==> config.mk <==
export PLATFORM = asap7
export DESIGN_NAME = bist_fail_logger
export DESIGN_NICKNAME = d
export VERILOG_FILES = /design/src/rtl/bist_fail_logger.sv
export SDC_FILE = /design/constraint.sdc
export NUM_CORES = 1
export LEC_CHECK = 0
export ABC_AREA = 1
export ABC_CLOCK_PERIOD_IN_PS = 356
export BUFFER_PORTS_ARGS = -buffer_cell BUFx2_ASAP7_75t_R
export CAP_MARGIN = 20
export CORE_MARGIN = 2
export CORE_UTILIZATION = 30
export CORNER = BC
export CTS_CLUSTER_SIZE = 10
export DETAILED_ROUTE_END_ITERATION = 12
export MAX_ROUTING_LAYER = M5
export PLACE_DENSITY = 0.57
export SYNTH_ARGS = -nofsm -noshare
export SYNTH_HDL_FRONTEND = slang
export SYNTH_SLANG_ARGS = --single-unit
==> constraint.sdc <==
# times in ps, capacitances in fF
create_clock -name clk -period 356 [get_ports clk]
set_input_delay 106.8 -clock clk [delete_from_list [all_inputs] [get_ports clk]]
set_output_delay 106.8 -clock clk [all_outputs]
set_load 2 [all_outputs]
==> src/rtl/bist_fail_logger.sv <==
// bist_fail_logger
//   Result-side companion to the SRAM MBIST engine. Watches the per-read
//   compare stream, keeps sticky pass/fail and overflow flags plus a
//   saturating failure count, and logs the first DEPTH failing reads
//   (address + XOR syndrome) in a small FIFO that a host drains through a
//   valid/ready port.
//
// Ports
//   clk, rst            clock, synchronous active-high reset
//   test_start          pulse: clear log/status and begin capture
//   test_done           pulse: engine finished its sequence
//   cmp_valid/addr/expected/actual
//                       one readback compare per cycle
//   log_valid/ready     FIFO head handshake (pop = valid && ready)
//   log_addr/syndrome   head entry, zero while the FIFO is empty
//   log_bit             lowest set bit index of log_syndrome
//   fail, overflow      sticky status since test_start
//   fail_count          saturating mismatch count since test_start
//   busy, done          state == CAPTURE / state == REPORT
module bist_fail_logger #(
    parameter int ADDR_W = 6,
    parameter int DATA_W = 8,
    parameter int DEPTH  = 4,
    parameter int CNT_W  = 10
) (
    input  logic                      clk,
    input  logic                      rst,
    input  logic                      test_start,
    input  logic                      test_done,
    input  logic                      cmp_valid,
    input  logic [ADDR_W-1:0]         cmp_addr,
    input  logic [DATA_W-1:0]         cmp_expected,
    input  logic [DATA_W-1:0]         cmp_actual,
    output logic                      log_valid,
    input  logic                      log_ready,
    output logic [ADDR_W-1:0]         log_addr,
    output logic [DATA_W-1:0]         log_syndrome,
    output logic [$clog2(DATA_W)-1:0] log_bit,
    output logic                      fail,
    output logic                      overflow,
    output logic [CNT_W-1:0]          fail_count,
    output logic                      busy,
    output logic                      done
);

    localparam int PTR_W = $clog2(DEPTH);
    localparam int BIT_W = $clog2(DATA_W);
    localparam logic [PTR_W:0] FULL_COUNT = (PTR_W + 1)'(DEPTH);

    typedef enum logic [1:0] {
        IDLE    = 2'd0,
        CAPTURE = 2'd1,
        REPORT  = 2'd2
    } state_t;

    state_t state;
    state_t state_next;

    logic [ADDR_W-1:0] mem_addr [DEPTH];
    logic [DATA_W-1:0] mem_syn  [DEPTH];
    logic [PTR_W-1:0]  wr_ptr;
    logic [PTR_W-1:0]  rd_ptr;
    logic [PTR_W:0]    count;

    logic [DATA_W-1:0] syndrome;
    logic              mismatch;
    logic              full;
    logic              pop;
    logic              push;
    logic              drop;
    logic [DATA_W-1:0] head_syn;

    always_ff @(posedge clk) begin
        if (rst) begin
            state <= IDLE;
        end else begin
            state <= state_next;
        end
    end

    always_comb begin
        state_next = state;
        case (state)
            IDLE:    if (test_start) state_next = CAPTURE;
            CAPTURE: begin
                if (test_start)     state_next = CAPTURE;
                else if (test_done) state_next = REPORT;
            end
            REPORT:  if (test_start) state_next = CAPTURE;
            default: state_next = IDLE;
        endcase
    end

    // A compare arriving with test_start is discarded, since that edge clears
    // the log; so mismatch excludes it.
    always_comb begin
        syndrome  = cmp_expected ^ cmp_actual;
        mismatch  = (state == CAPTURE) && !test_start && cmp_valid && (syndrome != '0);
        full      = (count == FULL_COUNT);
        log_valid = (count != '0);
        pop       = log_valid && log_ready;
        // A full FIFO still accepts when the head leaves in the same cycle.
        push      = mismatch && (!full || pop);
        drop      = mismatch && full && !pop;
        busy      = (state == CAPTURE);
        done      = (state == REPORT);
    end

    always_comb begin
        head_syn     = log_valid ? mem_syn[rd_ptr] : '0;
        log_syndrome = head_syn;
        log_addr     = log_valid ? mem_addr[rd_ptr] : '0;
        // Scan downwards so the last hit is the lowest set bit.
        log_bit      = '0;
        for (int unsigned i = DATA_W; i > 0; i--) begin
            if (head_syn[i-1]) log_bit = BIT_W'(i - 1);
        end
    end

    always_ff @(posedge clk) begin
        if (!rst && push) begin
            mem_addr[wr_ptr] <= cmp_addr;
            mem_syn[wr_ptr]  <= syndrome;
        end
    end

    always_ff @(posedge clk) begin
        if (rst || test_start) begin
            wr_ptr     <= '0;
            rd_ptr     <= '0;
            count      <= '0;
            fail       <= 1'b0;
            overflow   <= 1'b0;
            fail_count <= '0;
        end else begin
            if (push) wr_ptr <= wr_ptr + PTR_W'(1);
            if (pop)  rd_ptr <= rd_ptr + PTR_W'(1);
            if (push && !pop)      count <= count + (PTR_W + 1)'(1);
            else if (pop && !push) count <= count - (PTR_W + 1)'(1);
            if (mismatch) begin
                fail <= 1'b1;
                if (fail_count != '1) fail_count <= fail_count + CNT_W'(1);
            end
            if (drop) overflow <= 1'b1;
        end
    end

endmodule

==> asap7_excerpts/config.mk <==
# Excerpt of asap7/config.mk
# The design's config.mk overrides what is set with ?=.
export DONT_USE_CELLS          = *x1p*_ASAP7* *xp*_ASAP7*
export DONT_USE_CELLS          += SDF* ICG*
export PLACE_DENSITY ?= 0.60
export MIN_ROUTING_LAYER       ?= M2
export MIN_CLK_ROUTING_LAYER   ?= M4
export MAX_ROUTING_LAYER       ?= M7
==> asap7_excerpts/tech.lef <==
# Excerpt of asap7/lef/asap7_tech_1x_201209.lef
LAYER M2
  TYPE ROUTING ;
  DIRECTION HORIZONTAL ;
  WIDTH 0.018 ;
  PITCH 0.045 0.036 ;
END M2
LAYER M3
  TYPE ROUTING ;
  DIRECTION VERTICAL ;
  PITCH 0.036 ;
  WIDTH 0.018 ;
END M3
LAYER M4
  TYPE ROUTING ;
  DIRECTION HORIZONTAL ;
  PITCH 0.048 ;
  WIDTH 0.024 ;
END M4
LAYER M5
  TYPE ROUTING ;
  DIRECTION VERTICAL ;
  PITCH 0.048 ;
  WIDTH 0.024 ;
END M5
LAYER M6
  TYPE ROUTING ;
  DIRECTION HORIZONTAL ;
  PITCH 0.064 ;
  WIDTH 0.032 ;
END M6
LAYER M7
  TYPE ROUTING ;
  DIRECTION VERTICAL ;
  PITCH 0.064 ;
  WIDTH 0.032 ;
  TYPE ROUTING ;
  DIRECTION VERTICAL ;
END M7
# Excerpt of asap7/lef/asap7sc7p5t_28_R_1x_220121a.lef
SITE asap7sc7p5t
  CLASS CORE ;
  SIZE 0.054 BY 0.270 ;
END asap7sc7p5t
==> asap7_excerpts/setRC.tcl <==
# Excerpt of asap7/setRC.tcl
# kohm/um and fF/um, for estimates until the routed wires are extracted.
set_layer_rc -layer M2 -resistance 4.62311E-02 -capacitance 1.84542E-01
set_layer_rc -layer M3 -resistance 3.63251E-02 -capacitance 1.53955E-01
set_layer_rc -layer M4 -resistance 2.03083E-02 -capacitance 1.89434E-01
set_layer_rc -layer M5 -resistance 1.93005E-02 -capacitance 1.71593E-01
set_layer_rc -layer M6 -resistance 1.18619E-02 -capacitance 1.76146E-01
set_layer_rc -layer M7 -resistance 1.25311E-02 -capacitance 1.47030E-01
set_wire_rc -signal -resistance 3.23151E-02 -capacitance 1.73323E-01
set_wire_rc -clock -resistance 5.13971E-02 -capacitance 1.44549E-01
==> asap7_excerpts/cells.lib <==
/* Excerpt of the cell library that the flow read, with its values unchanged. It holds, for a
   selection of cell families, the type with the most instances after synthesis (run 1). It also
   covers part of the worst setup path after layout (run 1). Delay tables are given for some arcs of
   that path. Units and nominal conditions, the same in each file, are given once. Other cells,
   attributes and tables are omitted. */
/* asap7/lib/NLDM/asap7sc7p5t_AO_RVT_FF_nldm_211120.lib.gz */
library (asap7sc7p5t_AO_RVT_FF_nldm_211120) {
  delay_model : table_lookup;
  capacitive_load_unit (1,ff);
  leakage_power_unit : "1pW";
  time_unit : "1ps";
  voltage_unit : "1V";
  input_threshold_pct_fall : 50;
  input_threshold_pct_rise : 50;
  nom_temperature : 0;
  nom_voltage : 0.77;
  output_threshold_pct_fall : 50;
  output_threshold_pct_rise : 50;
  slew_lower_threshold_pct_fall : 10;
  slew_lower_threshold_pct_rise : 10;
  slew_upper_threshold_pct_fall : 90;
  slew_upper_threshold_pct_rise : 90;
  operating_conditions (PVT_0P77V_0C) {
    process : 1;
    temperature : 0;
    voltage : 0.77;
  }
  lu_table_template (delay_template_7x7_x1) {
    variable_1 : input_net_transition;
    variable_2 : total_output_net_capacitance;
  }
  cell (AO21x1_ASAP7_75t_R) {
    area : 0.08748;
    leakage_power () {
      value : 82.0151;
    }
    pin (Y) {
      direction : output;
      function : "(A1 * A2) + (B)";
      max_capacitance : 46.08;
    }
    pin (A1) {
      direction : input;
      capacitance : 0.620008;
    }
    pin (A2) {
      direction : input;
      capacitance : 0.634173;
    }
    pin (B) {
      direction : input;
      capacitance : 0.634463;
    }
  }
  cell (AOI21x1_ASAP7_75t_R) {
    area : 0.11664;
    pin (Y) {
      direction : output;
      function : "(!A1 * !B) + (!A2 * !B)";
      max_capacitance : 23.04;
      timing () {
        related_pin : "A2";
        timing_sense : negative_unate;
        timing_type : combinational;
        cell_fall (delay_template_7x7_x1) {
          index_1 ("5, 10, 20, 40, 80, 160, 320");
          index_2 ("0.36, 0.72, 1.44, 2.88, 5.76, 11.52, 23.04");
          values ( \
            "5.28739, 6.04325, 7.53782, 10.4532, 16.2292, 27.7124, 50.6482", \
            "6.09042, 6.92913, 8.51255, 11.4528, 17.2284, 28.7081, 51.6415", \
            "7.27869, 8.257, 10.0469, 13.3079, 19.2672, 30.7599, 53.7138", \
            "8.80713, 10.0276, 12.2812, 16.0728, 22.8223, 34.6304, 57.8211", \
            "10.6259, 12.1806, 15.0858, 19.9442, 28.0086, 41.7777, 65.9898", \
            "12.4408, 14.5163, 18.3379, 24.6605, 35.0639, 52.0002, 79.5006", \
            "13.6855, 16.3585, 21.3921, 29.8121, 43.5337, 65.3478, 99.3846" \
          );
        }
      }
    }
    pin (A1) {
      direction : input;
      capacitance : 1.23979;
    }
    pin (A2) {
      direction : input;
      capacitance : 1.08977;
    }
    pin (B) {
      direction : input;
      capacitance : 1.24162;
    }
  }
}
/* asap7/lib/NLDM/asap7sc7p5t_INVBUF_RVT_FF_nldm_220122.lib.gz */
library (asap7sc7p5t_INVBUF_RVT_FF_nldm_211120) {
  lu_table_template (delay_template_7x7_x1) {
    variable_1 : input_net_transition;
    variable_2 : total_output_net_capacitance;
  }
  cell (BUFx3_ASAP7_75t_R) {
    area : 0.08748;
    pin (Y) {
      direction : output;
      function : "A";
      max_capacitance : 92.16;
      timing () {
        related_pin : "A";
        timing_sense : positive_unate;
        timing_type : combinational;
        cell_fall (delay_template_7x7_x1) {
          index_1 ("5, 10, 20, 40, 80, 160, 320");
          index_2 ("1.44, 2.88, 5.76, 11.52, 23.04, 46.08, 92.16");
          values ( \
            "12.1753, 13.7857, 16.5021, 21.2998, 30.376, 48.2728, 83.9723", \
            "13.7892, 15.4008, 18.1104, 22.91, 31.9999, 49.9048, 85.5989", \
            "16.8735, 18.4813, 21.196, 26.0084, 35.091, 52.977, 88.6855", \
            "21.4569, 23.1935, 26.0286, 30.9357, 40.0614, 57.9568, 93.6266", \
            "27.9178, 29.7985, 32.795, 37.8172, 47.0131, 64.9496, 100.498", \
            "36.7644, 38.8452, 42.1467, 47.4446, 56.6964, 74.5096, 110.114", \
            "49.6091, 51.953, 55.6697, 61.3955, 71.0156, 88.8578, 124.479" \
          );
        }
      }
    }
    pin (A) {
      direction : input;
      capacitance : 0.693513;
    }
  }
  cell (INVx1_ASAP7_75t_R) {
    area : 0.04374;
    leakage_power () {
      value : 32.6162;
    }
    pin (Y) {
      direction : output;
      function : "!A";
      max_capacitance : 46.08;
    }
    pin (A) {
      direction : input;
      capacitance : 0.683716;
    }
  }
  cell (INVx4_ASAP7_75t_R) {
    area : 0.08748;
    pin (Y) {
      direction : output;
      function : "!A";
      max_capacitance : 184.32;
      timing () {
        related_pin : "A";
        timing_sense : negative_unate;
        timing_type : combinational;
        cell_rise (delay_template_7x7_x1) {
          index_1 ("5, 10, 20, 40, 80, 160, 320");
          index_2 ("2.88, 5.76, 11.52, 23.04, 46.08, 92.16, 184.32");
          values ( \
            "4.96715, 6.92982, 10.8259, 18.5034, 33.8293, 64.4853, 125.813", \
            "6.37304, 8.66203, 12.5825, 20.2706, 35.6585, 66.3182, 127.541", \
            "8.36715, 11.3592, 15.9754, 23.7326, 39.1023, 69.7476, 131.038", \
            "11.0882, 15.041, 21.2557, 30.6438, 46.227, 76.6859, 138.175", \
            "14.8616, 20.26, 28.5078, 41.0482, 59.808, 90.3756, 151.454", \
            "20.4777, 27.5281, 38.6794, 55.2706, 80.6182, 118.057, 180.04", \
            "28.8855, 38.342, 52.9133, 75.3849, 109.397, 159.118, 234.231" \
          );
        }
      }
    }
    pin (A) {
      direction : input;
      capacitance : 2.5933;
    }
  }
}
/* asap7/lib/NLDM/asap7sc7p5t_OA_RVT_FF_nldm_211120.lib.gz */
library (asap7sc7p5t_OA_RVT_FF_nldm_211120) {
  cell (OAI21x1_ASAP7_75t_R) {
    area : 0.11664;
    leakage_power () {
      value : 91.5746;
    }
    pin (Y) {
      direction : output;
      function : "(!A1 * !A2) + (!B)";
      max_capacitance : 46.08;
    }
    pin (A1) {
      direction : input;
      capacitance : 1.23921;
    }
    pin (A2) {
      direction : input;
      capacitance : 1.07892;
    }
    pin (B) {
      direction : input;
      capacitance : 1.37889;
    }
  }
}
/* asap7/lib/NLDM/asap7sc7p5t_SIMPLE_RVT_FF_nldm_211120.lib.gz */
library (asap7sc7p5t_SIMPLE_RVT_FF_nldm_250407) {
  cell (NOR2x1_ASAP7_75t_R) {
    area : 0.08748;
    cell_leakage_power : 45.8729;
    leakage_power () {
      value : 45.8729;
    }
    pin (Y) {
      direction : output;
      function : "(!A * !B)";
      max_capacitance : 46.08;
    }
    pin (A) {
      direction : input;
      capacitance : 1.08944;
    }
    pin (B) {
      direction : input;
      capacitance : 1.10419;
    }
  }
}
/* asap7/lib/NLDM/asap7sc7p5t_SEQ_RVT_FF_nldm_220123.lib */
library (asap7sc7p5t_SEQ_RVT_FF_nldm_220123) {
  cell (DFFHQNx1_ASAP7_75t_R) {
    area : 0.2916;
    leakage_power () {
      value : 150.698;
    }
    pin (QN) {
      direction : output;
      function : "IQN";
      max_capacitance : 46.08;
    }
    pin (CLK) {
      direction : input;
      capacitance : 0.52201;
    }
    pin (D) {
      direction : input;
      capacitance : 0.62135;
    }
    ff (IQN,IQNN) {
      clocked_on : "CLK";
      next_state : "!D";
    }
  }
}
# Cells and area after synthesis (run 1), for the excerpt's cell types

Cells by type:

| cell                          | count | area of all instances (um^2) |
|---|---|---|
| AO21x1                        | 114   | 9.973 |
| DFFHQNx1                      | 79    | 23.036 |
| OAI21x1                       | 62    | 7.232 |
| INVx1                         | 47    | 2.056 |
| NOR2x1                        | 26    | 2.274 |
| AOI21x1                       | 23    | 2.683 |
| BUFx3                         | 4     | 0.350 |
| types not in the excerpt (21) | 116   | 13.137 |
| all cells                     | 471   | 60.740 |

# Worst setup path after layout (run 1), arc by arc

With extracted wires. A load is pins plus wire; the timer also models wire resistance, so a delay can differ from the table's value at that load.

Path type: register -> output
Clock arrival at the launching flip-flop: 47.0 ps

Arc by arc:

| cell     | arc     | edge in and out | wire delay to the input (ps) | slew at the input (ps) | fanout | output load (fF) | cell delay (ps) | output arrival (ps) |
|---|---|---|---|---|---|---|---|---|
| DFFHQNx2 | CLK->QN | rise->fall      | 0.0                          | 17.8                   | 4      | 5.85             | 54.2            | 101.2 |
| INVx4    | A->Y    | fall->rise      | 0.4                          | 29.3                   | 11     | 11.74            | 17.7            | 119.3 |
| BUFx3    | A->Y    | rise->rise      | 2.1                          | 26.1                   | 3      | 2.84             | 18.5            | 139.9 |
| AO21x1   | A2->Y   | rise->rise      | 0.3                          | 9.6                    | 1      | 1.15             | 15.0            | 155.2 |
| AOI21x1  | A2->Y   | rise->fall      | 0.1                          | 10.3                   | 3      | 3.99             | 13.4            | 168.7 |
| OR2x2    | B->Y    | fall->fall      | 1.1                          | 29.6                   | 2      | 2.28             | 24.3            | 194.1 |
| OA21x2   | A2->Y   | fall->fall      | 0.1                          | 10.7                   | 1      | 0.77             | 17.4            | 211.5 |
| AND2x2   | A->Y    | fall->fall      | 0.1                          | 6.3                    | 1      | 0.72             | 14.1            | 225.7 |
| BUFx3    | A->Y    | fall->fall      | 0.0                          | 5.4                    | 1      | 2.23             | 13.1            | 238.8 |

Data arrival time: 239.1 ps
Required time: 249.2 ps
Slack: 10.1 ps

==> flow_summary.yaml, run 1 <==
status:
  status: "complete, no violations"
yosys:
  ys_top_cells_by_area: "DFFHQNx1, AO21x1, OAI21x1"
  yosys.area.top_type: "DFFHQNx1"
  ys_ff_latch: 79
  yosysWarnings: 1
  synth_top_area_frac: 0.3793
  syn_area_um2: 60.74
  postSynthCellCount: 471
  synth_seq_area_share: 0.3793
  async_flop_share: 0
  synth_cell_type_count: 28
  synth_area_per_cell_um2: 0.1290
  synth_nets: 499
  synth_flop_cell: "DFFHQNx1"
power:
  power_per_cell_area_nw_per_um2: 11090
  p_leak_nw: 44.00
  power_uw: 768.7
  vdd_drop_max_mv: 2.824
global_route:
  grt_overflow: 0
  grt_pass1_vias: 4065
  grt_use_total: 0.06645
  grt_max_degree: 27
  grt_pass1_wl_um: 2106
drt:
  ant_nets: 0
  vias: 4219
  drtPass1Iterations: 4
  drtIter0Drc: 72
  drt-vias-per-instance: 6.582
  wl_per_cell_um: 2.172
  wl_um: 1392
  drc_errors: 0
hold_path:
  hp-class: "flop to flop"
  worstHoldPathCells: 1
cells_and_area:
  area_delta_synth_final_pct: 14.07
  layout.cells.non_filler: 641
  antenna_cells: 0
  nNetsFinal: 560
  drive_gt1_frac: 0.2793
  fin_area_um2: 69.28
timing:
  slew_headroom: 0.7120
  fin_ws_ps: 10.10
  drv_slew: 0
  hold_viol: 0
  grt_setup_unrepaired: "no"
  fmax_ghz: 2.891
  finalSetupViolations: 0
  fin_crit_ps: 345.9
  setup_tns_ps: 0
  worst_slew_pin_slew_ps: 92.15
  skew_ps: 3.236
  finalCritPeriodShare: 0.9716
placement:
  hpwl_um: 1005
  placed_area_um2: 66.51
  place_ws_ps: 34.13
  port_buffers: 59
  dp.cells: 618
  gp_congestion: 0.5824
cts:
  cts-root-buf: "BUFx4"
  cts_tree: "built"
  cts_sinks: 79
  cts_max_path_buffers: 2
  cts_made_buffers: 9
  clk_latency_ps: 48
  clkSlewWorstSetupHoldPaths_ps: 19
  cts-htree-levels: 3
die:
  die_area_um2: 332.3
  start_util: 0.3058
  fp.coreArea_um2: 198.6
  fp.dieW_um: 18.23
  ios: 60
  die_y_um: 18.23
  rows: 52
critical_path:
  rr_worst_depth: 10
  rr_endpoint: "mem_syn[1][7]$_DFFE_PP_"
  worst_setup_path_end_kind: "primary output"
  worstSetupPathType: "flop to primary output"
  critPathTopFamily: "flip-flops"
  path_depth: 8
  cp.required_ps: 249
  timing.rr.start: "state[1]$_SDFFE_PP0P_"
  cp_cell_sequence: "INVx4 > BUFx3 > AO21x1 > AOI21x1 > OR2x2 > OA21x2 > AND2x2 > BUFx3"
  path_max_fanout: 11
  r2r_setup_slack_ps: 121
  crit_arrival_ps: 239
  crit_top_cell: "BUFx3"
  worst-path-buf-inv: 3
  crit_path_end: "log_bit[2]"
  cp_slowest_cell: "DFFHQNx2"
  critPathLaunchType: "flop"
  critical_path.max_stage_delay_ps: 54
run:
  maxCapViolCount: 0
==> worst reg2reg max path, stage delays in order, from the launching register on <==
cell and delay [ps]:
DFFHQNx1 45, INVx2 13, NOR2x2 9, AND3x1 18, INVx1 11, AOI21x1 16
NAND2x2 20, NOR2x2 23, BUFx3 33, AO21x1 28, OAI21x1 7
==> cell type report <==
type | count | area (um2)
clock buffer | 13 | 1.618
clock inverter | 3 | 0.2770
tap | 104 | 3.033
sequential | 79 | 23.05
timing repair buffer | 75 | 5.890
inverter | 48 | 2.202
multi-input combinational | 319 | 33.21
fill | 985 | 129.4
==> power breakdown <==
group	total [mW]	switching, mW	leakage, nW	internal, mW
sequential	0.382	0.0128	11.4	0.370
combinational	0.145	0.0727	31.1	0.0723
clock	0.241	0.124	1.53	0.117
total	0.769	0.209	44.0	0.559
==> state kept, by name (all words and copies together), names as in the netlist, named ones only <==
signal,count
mem_syn,32
mem_addr,24
fail_count,10
count,3
rd_ptr,2
state,2
wr_ptr,2
fail,1
overflow,1
==> metrics by stage <==
stage | util | hold slack, ps
floorplan | - | 35.13
global placement | 0.3349 | 36.22
CTS | 0.3451 | 36.99
global route | 0.3488 | 38.03
detailed placement | 0.3349 | 36.27
finish | 0.3488 | 37.06
==> cells in the mapped netlist, types with 2 or more instances <==
| cell | number |
|---|---|
| XOR2x2 | 12 |
| BUFx12f | 2 |
| BUFx2 | 17 |
| BUFx3 | 4 |
| OA21x2 | 7 |
| AOI21x1 | 23 |
| INVx1 | 47 |
| NAND3x1 | 6 |
| NOR2x2 | 3 |
| XNOR2x2 | 7 |
| BUFx6f | 2 |
| NOR2x1 | 26 |
| AND2x2 | 15 |
| OR2x2 | 2 |
| NAND2x1 | 23 |
| AND3x1 | 7 |
| OAI21x1 | 62 |
| DFFHQNx1 | 79 |
| AO21x1 | 114 |
| NAND2x2 | 5 |
==> what timing repair did <==
item	CTS	global route
hold endpoints to repair	0	0
gates cloned	0	2
resized for setup	8	8
pin swaps	0	1
setup buffers	0	5
hold buffers	0	0
setup endpoints to repair	3	3
==> placed cells by master (no fill, tap or decap), types with 2 or more instances in the layout <==
cell	count
BUFx2	62
BUFx3	11
OA21x2	7
AND2x2	15
AO21x1	113
AND3x1	6
INVx5	2
NAND3x1	6
OR2x2	2
AOI21x1	23
NAND2x1	23
INVx3	2
BUFx6f	3
NOR2x2	3
NOR2x1	26
OAI21x1	62
BUFx4f	2
DFFHQNx1	78
XNOR2x2	7
NAND2x2	5
XOR2x2	12
BUFx4	9
INVx1	44
INVx2	2
==> routing by layer <==
| layer | GRT usage | routed length [um] | up-vias |
|---|---|---|---|
| M1 | - | - | 1696 |
| M2 | 0.1160 | 569 | 2288 |
| M3 | 0.09485 | 624 | 202 |
| M4 | 0.02439 | 154 | 33 |
| M5 | 0.01494 | 44 | 0 |
| M6 | - | 0 | 0 |
| M7 | - | 0 | - |
==> cell families (layout without fill, tap and decap cells) <==
logic type / Yosys count / count (layout) / share of synthesized area
compound gates: 209 / 209 / 0.3469
xor+xnor: 20 / 20 / 0.05305
buf+inv: 73 / 139 / 0.07441
flops: 79 / 79 / 0.3793
simple gates: 90 / 90 / 0.1464
==> how the worst min path moves through the flow <==
stage	start	to	slack [ps]
2_1_floorplan	fail_count[2]$_SDFFE_PP0P_	fail_count[2]$_SDFFE_PP0P_	35
6_report	fail_count[2]$_SDFFE_PP0P_	fail_count[2]$_SDFFE_PP0P_	37
4_1_cts	fail_count[2]$_SDFFE_PP0P_	fail_count[2]$_SDFFE_PP0P_	37
5_1_grt	fail_count[2]$_SDFFE_PP0P_	fail_count[2]$_SDFFE_PP0P_	38
3_5_place_dp	fail_count[2]$_SDFFE_PP0P_	fail_count[2]$_SDFFE_PP0P_	36
3_3_place_gp	fail_count[2]$_SDFFE_PP0P_	fail_count[2]$_SDFFE_PP0P_	36
Note: power is estimated with default switching activity, not from simulation.
==> run 2: changes to the inputs <==
==> constraint.sdc (replaced) <==
# times in ps, capacitances in fF
create_clock -name clk -period 356 [get_ports clk]
set_input_delay 106.8 -clock clk [delete_from_list [all_inputs] [get_ports clk]]
set_output_delay 106.8 -clock clk [all_outputs]
set_load 1 [all_outputs]
==> run 2 against run 1 <==
Against the previous run: sequential power about the same; sequential cell count unchanged; wire length decreased by 0.72%; sequential share of layout area fell by 0.15 points; register-to-register slack got worse by 3 ps; first-iteration DRC count is 13% higher; cell count up 0.16%; worst setup slack got worse by 1.2 ps; critical path depth rose by 1; critical endpoint unchanged; highest routed layer unchanged.
==> flow_summary.yaml, run 2 (synthesis gave the netlist of run 1 again) <==
hold_path:
  worstHoldPathCells: 1
  hp-start: "fail_count[2]$_SDFFE_PP0P_"
  hp-class: "flop to flop"
  holdPathEnd: "fail_count[2]$_SDFFE_PP0P_"
die:
  fp.dieW_um: 18.23
  fp.coreArea_um2: 198.6
  ios: 60
  die_y_um: 18.23
  rows: 52
  die_area_um2: 332.3
  start_util: 0.3058
critical_path:
  worst_setup_path_end_kind: "primary output"
  timing.rr.start: "state[1]$_SDFFE_PP0P_"
  crit_arrival_ps: 240
  rr_endpoint: "mem_addr[1][4]$_DFFE_PP_"
  path_max_fanout: 7
  worst-path-buf-inv: 3
  r2r_setup_slack_ps: 118
  critical_path.max_stage_delay_ps: 53
  worstSetupPathType: "flop to primary output"
  critPathTopFamily: "compound AO/OA/AOI/OAI gates"
  cp.required_ps: 249
  critPathLaunchType: "flop"
  cp_cell_sequence: "BUFx6f > BUFx6f > AO21x1 > AO21x1 > AOI21x1 > NOR2x1 > OA21x2 > AND2x2 > BUFx2"
  rr_worst_depth: 10
  cp_slowest_cell: "DFFHQNx2"
placement:
  hpwl_um: 989.5
  gp_congestion: 0.5820
  place_ws_ps: 33.79
  port_buffers: 59
  dp.cells: 617
timing:
  hold_viol: 0
  slew_headroom: 0.7013
  skew_ps: 3.042
  drv_slew: 0
  fmax_ghz: 2.881
  finalCritPeriodShare: 0.9750
  fin_crit_ps: 347.1
  worst_slew_pin_slew_ps: 95.59
  fin_ws_ps: 8.884
  finalSetupViolations: 0
power:
  p_switching_uw: 210.2
  p_leak_nw: 44.70
  p_int_uw: 556.4
  comb_power_share: 0.187
  seq_power_share: 0.498
  pwr-share-clk: 0.314
  power_per_cell_area_nw_per_um2: 11010
  p_sw_frac: 0.2741
  vdd_drop_max_mv: 2.374
cts:
  cts-root-buf: "BUFx4"
  clk_latency_ps: 48
  clkSlewWorstSetupHoldPaths_ps: 19
  hold_buffers: 0
  cts-htree-levels: 3
  cts_tree: "built"
  cts_sinks: 79
  cts_made_buffers: 9
  cts_max_path_buffers: 2
cells_and_area:
  layout_commonest_cell: "AO21x1"
  fill_cells: 964
  nNetsFinal: 562
  reg_top3: "mem_syn: 32 flops, mem_addr: 24 flops, fail_count: 10 flops"
  layout.cells.non_filler: 642
  largest_reg_flops: 32
  drive_gt1_frac: 0.2788
  final_cell_mix: "AO21x1, DFFHQNx1, OAI21x1, BUFx2, INVx1"
  regMostFlops: "mem_syn"
  area_delta_synth_final_pct: 14.59
  antenna_cells: 0
drt:
  drtPass1Iterations: 2
  wl_per_cell_um: 2.153
  vias: 4289
  drtIter0Drc: 81
  wl_um: 1382
  drt-vias-per-instance: 6.681
  ant_nets: 0
  drc_errors: 0
global_route:
  grt_overflow: 0
  grt_use_total: 0.06642
  grt_max_degree: 27
  grt_pass1_vias: 4025
  grt_pass1_wl_um: 2103
status:
  status: "complete, no violations"
run:
  maxCapViolCount: 0
==> run 2: worst max path at each step <==
stage,cells after the start,slack [ps],endpoint
detailed placement,10,34,mem_syn[1][6]$_DFFE_PP_
finish,9,9,log_bit[2]
CTS,9,2,log_bit[1]
floorplan,9,63,log_bit[2]
global route,9,-0.2,log_bit[2]
global placement,9,36,log_bit[2]
==> run 2: cell type report <==
type                            instances  area, um2  share of cell area
Clock buffer                           12      1.545             0.02220
Clock inverter                          3     0.2916            0.004189
Inverter                               48      2.216             0.03184
Multi-Input combinational cell        319      33.20              0.4770
Sequential cell                        79      23.05              0.3312
Tap cell                              104      3.033             0.04357
Timing Repair Buffer                   77      6.269             0.09007
==> run 2: power groups by stage <==
stage	Clock [mW]	Combinational (mW)	Sequential, mW
2_1_floorplan	0	0.120	0.394
3_3_place_gp	0	0.142	0.395
3_5_place_dp	0	0.143	0.396
4_1_cts	0.244	0.143	0.382
5_1_grt	0.254	0.151	0.383
6_report	0.241	0.144	0.382
==> run 2: metal layers <==
layer	part of all wire	wire (um)	up-vias	track usage
M1	-	-	1699	-
M2	0.42	582	2330	0.1216
M3	0.43	601	227	0.09030
M4	0.11	151	33	0.02427
M5	0.034	47	0	0.01470
M6	0	0	0	-
M7	0	0	-	-
==> run 2: timing repair <==
item / 4_1_cts / 5_1_grt
pin swaps: 0 / 3
resized for setup: 8 / 9
cloned: 0 / 1
setup buffers: 0 / 9
setup endpoints to repair: 3 / 2
==> run 2: metrics by stage <==
step	power [mW]	hold slack, ps	setup TNS (ps)	utilization	instance area, um2
floorplan	0.5144	35.13	0	-	60.74
global placement	0.5371	36.26	0	0.3344	66.43
detailed placement	0.5385	36.55	0	0.3344	66.43
CTS	0.7696	36.91	0	0.3443	68.39
global route	0.7885	39.14	-0.2347	0.3504	69.60
finish	0.7666	36.90	0	0.3504	69.60
==> run 3: changes to the inputs <==
--- a/config.mk
+++ b/config.mk
@@ -5,7 +5,7 @@
 export SDC_FILE = /design/constraint.sdc
 export NUM_CORES = 1
 export LEC_CHECK = 0
-export ABC_AREA = 1
+export ABC_AREA = 0
 export ABC_CLOCK_PERIOD_IN_PS = 356
 export BUFFER_PORTS_ARGS = -buffer_cell BUFx2_ASAP7_75t_R
 export CAP_MARGIN = 20
==> run 3 against run 2 <==
Against the previous run: sequential power rose by 2%; sequential share of layout area rose by 0.28 points; clock power rose by 4%; maximum frequency fell by 0.14%; cell count fell by 1.1%; worst setup slack got worse by 0.49 ps; sequential cell count did not move; non-clock buffer count fell by 1; critical path type unchanged; highest routed layer unchanged.
==> flow_summary.yaml, run 3 <==
cells_and_area:
  regMostFlops: "mem_syn"
  antenna_cells: 0
  layout_commonest_cell: "DFFHQNx1"
  largest_reg_flops: 32
  drive_gt1_frac: 0.3861
  final_cell_mix: "DFFHQNx1, BUFx2, INVx1, OA21x2, AOI21x1"
  nNetsFinal: 555
  fill_cells: 946
  reg_top3: "mem_syn: 32 flops, mem_addr: 24 flops, fail_count: 10 flops"
  area_delta_synth_final_pct: 14.08
critical_path:
  worstSetupPathType: "flop to primary output"
  rr_worst_depth: 7
  cp.required_ps: 249
  path_max_fanout: 28
  crit_arrival_ps: 241
  worst_setup_path_end_kind: "primary output"
  critPathLaunchType: "flop"
run:
  maxCapViolCount: 0
yosys:
  synth_seq_area_share: 0.3803
  ys_ff_latch: 79
  async_flop_share: 0
  syn_area_um2: 60.58
  synth_cell_type_count: 31
  yosys.area.top_type: "DFFHQNx1"
  yosysWarnings: 1
  synth_nets: 503
  synth_top_area_frac: 0.3803
  postSynthCellCount: 475
  ys_top_cells_by_area: "DFFHQNx1, AOI21x1, OA21x2"
  synth_flop_cell: "DFFHQNx1"
  synth_common_cells: "DFFHQNx1, INVx1, AOI21x1, OA21x2, AND3x1"
  synth_most_common_cell: "DFFHQNx1"
  synth_area_per_cell_um2: 0.1275
timing:
  slew_headroom: 0.6579
  setup_tns_ps: 0
  fin_crit_ps: 347.6
  worst_slew_pin_slew_ps: 109.5
  finalCritPeriodShare: 0.9764
  finalSetupViolations: 0
  fmax_ghz: 2.877
  grt_setup_unrepaired: "no"
  skew_ps: 2.607
  drv_slew: 0
  hold_viol: 0
drt:
  wl_um: 1337
  drtPass1Iterations: 3
  vias: 4327
  drtIter0Drc: 81
  wl_per_cell_um: 2.106
  ant_nets: 0
  drc_errors: 0
  drt-vias-per-instance: 6.814
die:
  fp.dieW_um: 18.21
  start_util: 0.3050
  fp.coreArea_um2: 198.6
  rows: 52
  ios: 60
  die_y_um: 18.21
  die_area_um2: 331.6
global_route:
  grt_pass1_vias: 4080
  grt_pass1_wl_um: 2055
  grt_overflow: 0
  grt_use_total: 0.06378
  grt_max_degree: 56
placement:
  port_buffers: 59
  hpwl_um: 954.7
  gp_congestion: 0.5682
cts:
  hold_buffers: 0
  clkSlewWorstSetupHoldPaths_ps: 19
  cts_max_path_buffers: 2
  cts-root-buf: "BUFx4"
  cts-htree-levels: 3
  cts_made_buffers: 9
  clk_latency_ps: 48
  cts_tree: "built"
  cts_sinks: 79
power:
  p_leak_nw: 45.48
  power_uw: 760.8
  power_per_cell_area_nw_per_um2: 11010
  vdd_drop_max_mv: 2.775
status:
  status: "complete, no violations"
hold_path:
  hp-class: "flop to flop"
  worstHoldPathCells: 1
==> run 3: cell types whose count changed after synthesis, sizes merged, moves of 5 or more <==
cell    before  now
AO21       114   21
OAI21       62    8
OA21         7   44
AND3         7   36
OA211        1   30
OR3          0   22
AOI21       23   44
NOR2        29    9
INV         48   60
XOR2        12    1
BUF         25   35
AOI211       0    6
OR4          1    7
NAND3        6    1
==> run 3: layout make-up <==
cell class / instances / area (um2) / area share
timing repair buffer: 76 / 6.036 / 0.08734
multi-input combinational: 301 / 32.32 / 0.4677
clock inverter: 3 / 0.2624 / 0.003797
tap: 104 / 3.033 / 0.04388
clock buffer: 12 / 1.706 / 0.02468
sequential: 79 / 23.08 / 0.3340
inverter: 60 / 2.668 / 0.03861
==> run 3: repair_timing <==
item / CTS / global route
cloned: 0 / 1
setup buffers: 0 / 7
setup endpoints to repair: 3 / 3
pin swaps: 0 / 1
resized for setup: 4 / 7
endpoints found under the hold margin: 0 / 0
==> run 3: path summary, 6_finish.rpt <==
path | from | slack (ps) | end
worst min register to register | mem_syn[1][7]$_DFFE_PP_ | 36 | mem_syn[1][7]$_DFFE_PP_
worst min-delay path | mem_syn[1][7]$_DFFE_PP_ | 36 | mem_syn[1][7]$_DFFE_PP_
worst max-delay path | flop | 8 | log_bit[0]
worst max register to register | count[2]$_SDFFE_PP0P_ | 127 | mem_addr[1][1]$_DFFE_PP_
==> run 3: routing by layer <==
metal  routed length, um  vias up  track usage
M1                     -     1731            -
M2                   554     2398       0.1083
M3                   602      166      0.09093
M4                   128       32      0.02627
M5                    53        0      0.01463
M6                     0        0            -
M7                     0        -            -
==> run 3: per-stage QoR <==
| stage | hold WS, ps | cell area, um2 | instances | setup slack, ps | util |
|---|---|---|---|---|---|
| global route | 38.15 | 69.11 | 635 | 2.365 | 0.3479 |
| finish | 36.16 | 69.11 | 635 | 8.397 | 0.3479 |
| global placement | 35.75 | 66.09 | 612 | 33.07 | 0.3327 |
| CTS | 36.48 | 68.12 | 627 | 2.033 | 0.3429 |
| floorplan | 34.70 | 60.58 | 475 | 70.97 | - |
| detailed placement | 36.36 | 66.09 | 612 | 30.66 | 0.3327 |
==> run 3: power breakdown <==
group | internal, mW | total, mW | switching [mW]
Combinational | 0.0663 | 0.121 | 0.0546
Sequential | 0.369 | 0.389 | 0.0194
Clock | 0.129 | 0.251 | 0.122
==> run 3: cells by family after synthesis <==
family | after synthesis | synth area share
buffers and inverters | 95 | 0.08833
and+or+nand+nor | 127 | 0.1899
xor gates and xnor gates | 11 | 0.02936
AOI/OAI and AO/OA | 163 | 0.3122
DFF | 79 | 0.3803
==> run 3: critical path, stage by stage (launching register included) <==
cell,delay [ps]
DFFHQNx1,43
BUFx12,24
NAND2x1,8
OA211x2,30
OR5x1,33
AO21x1,19
AOI21x1,8
BUFx2,14
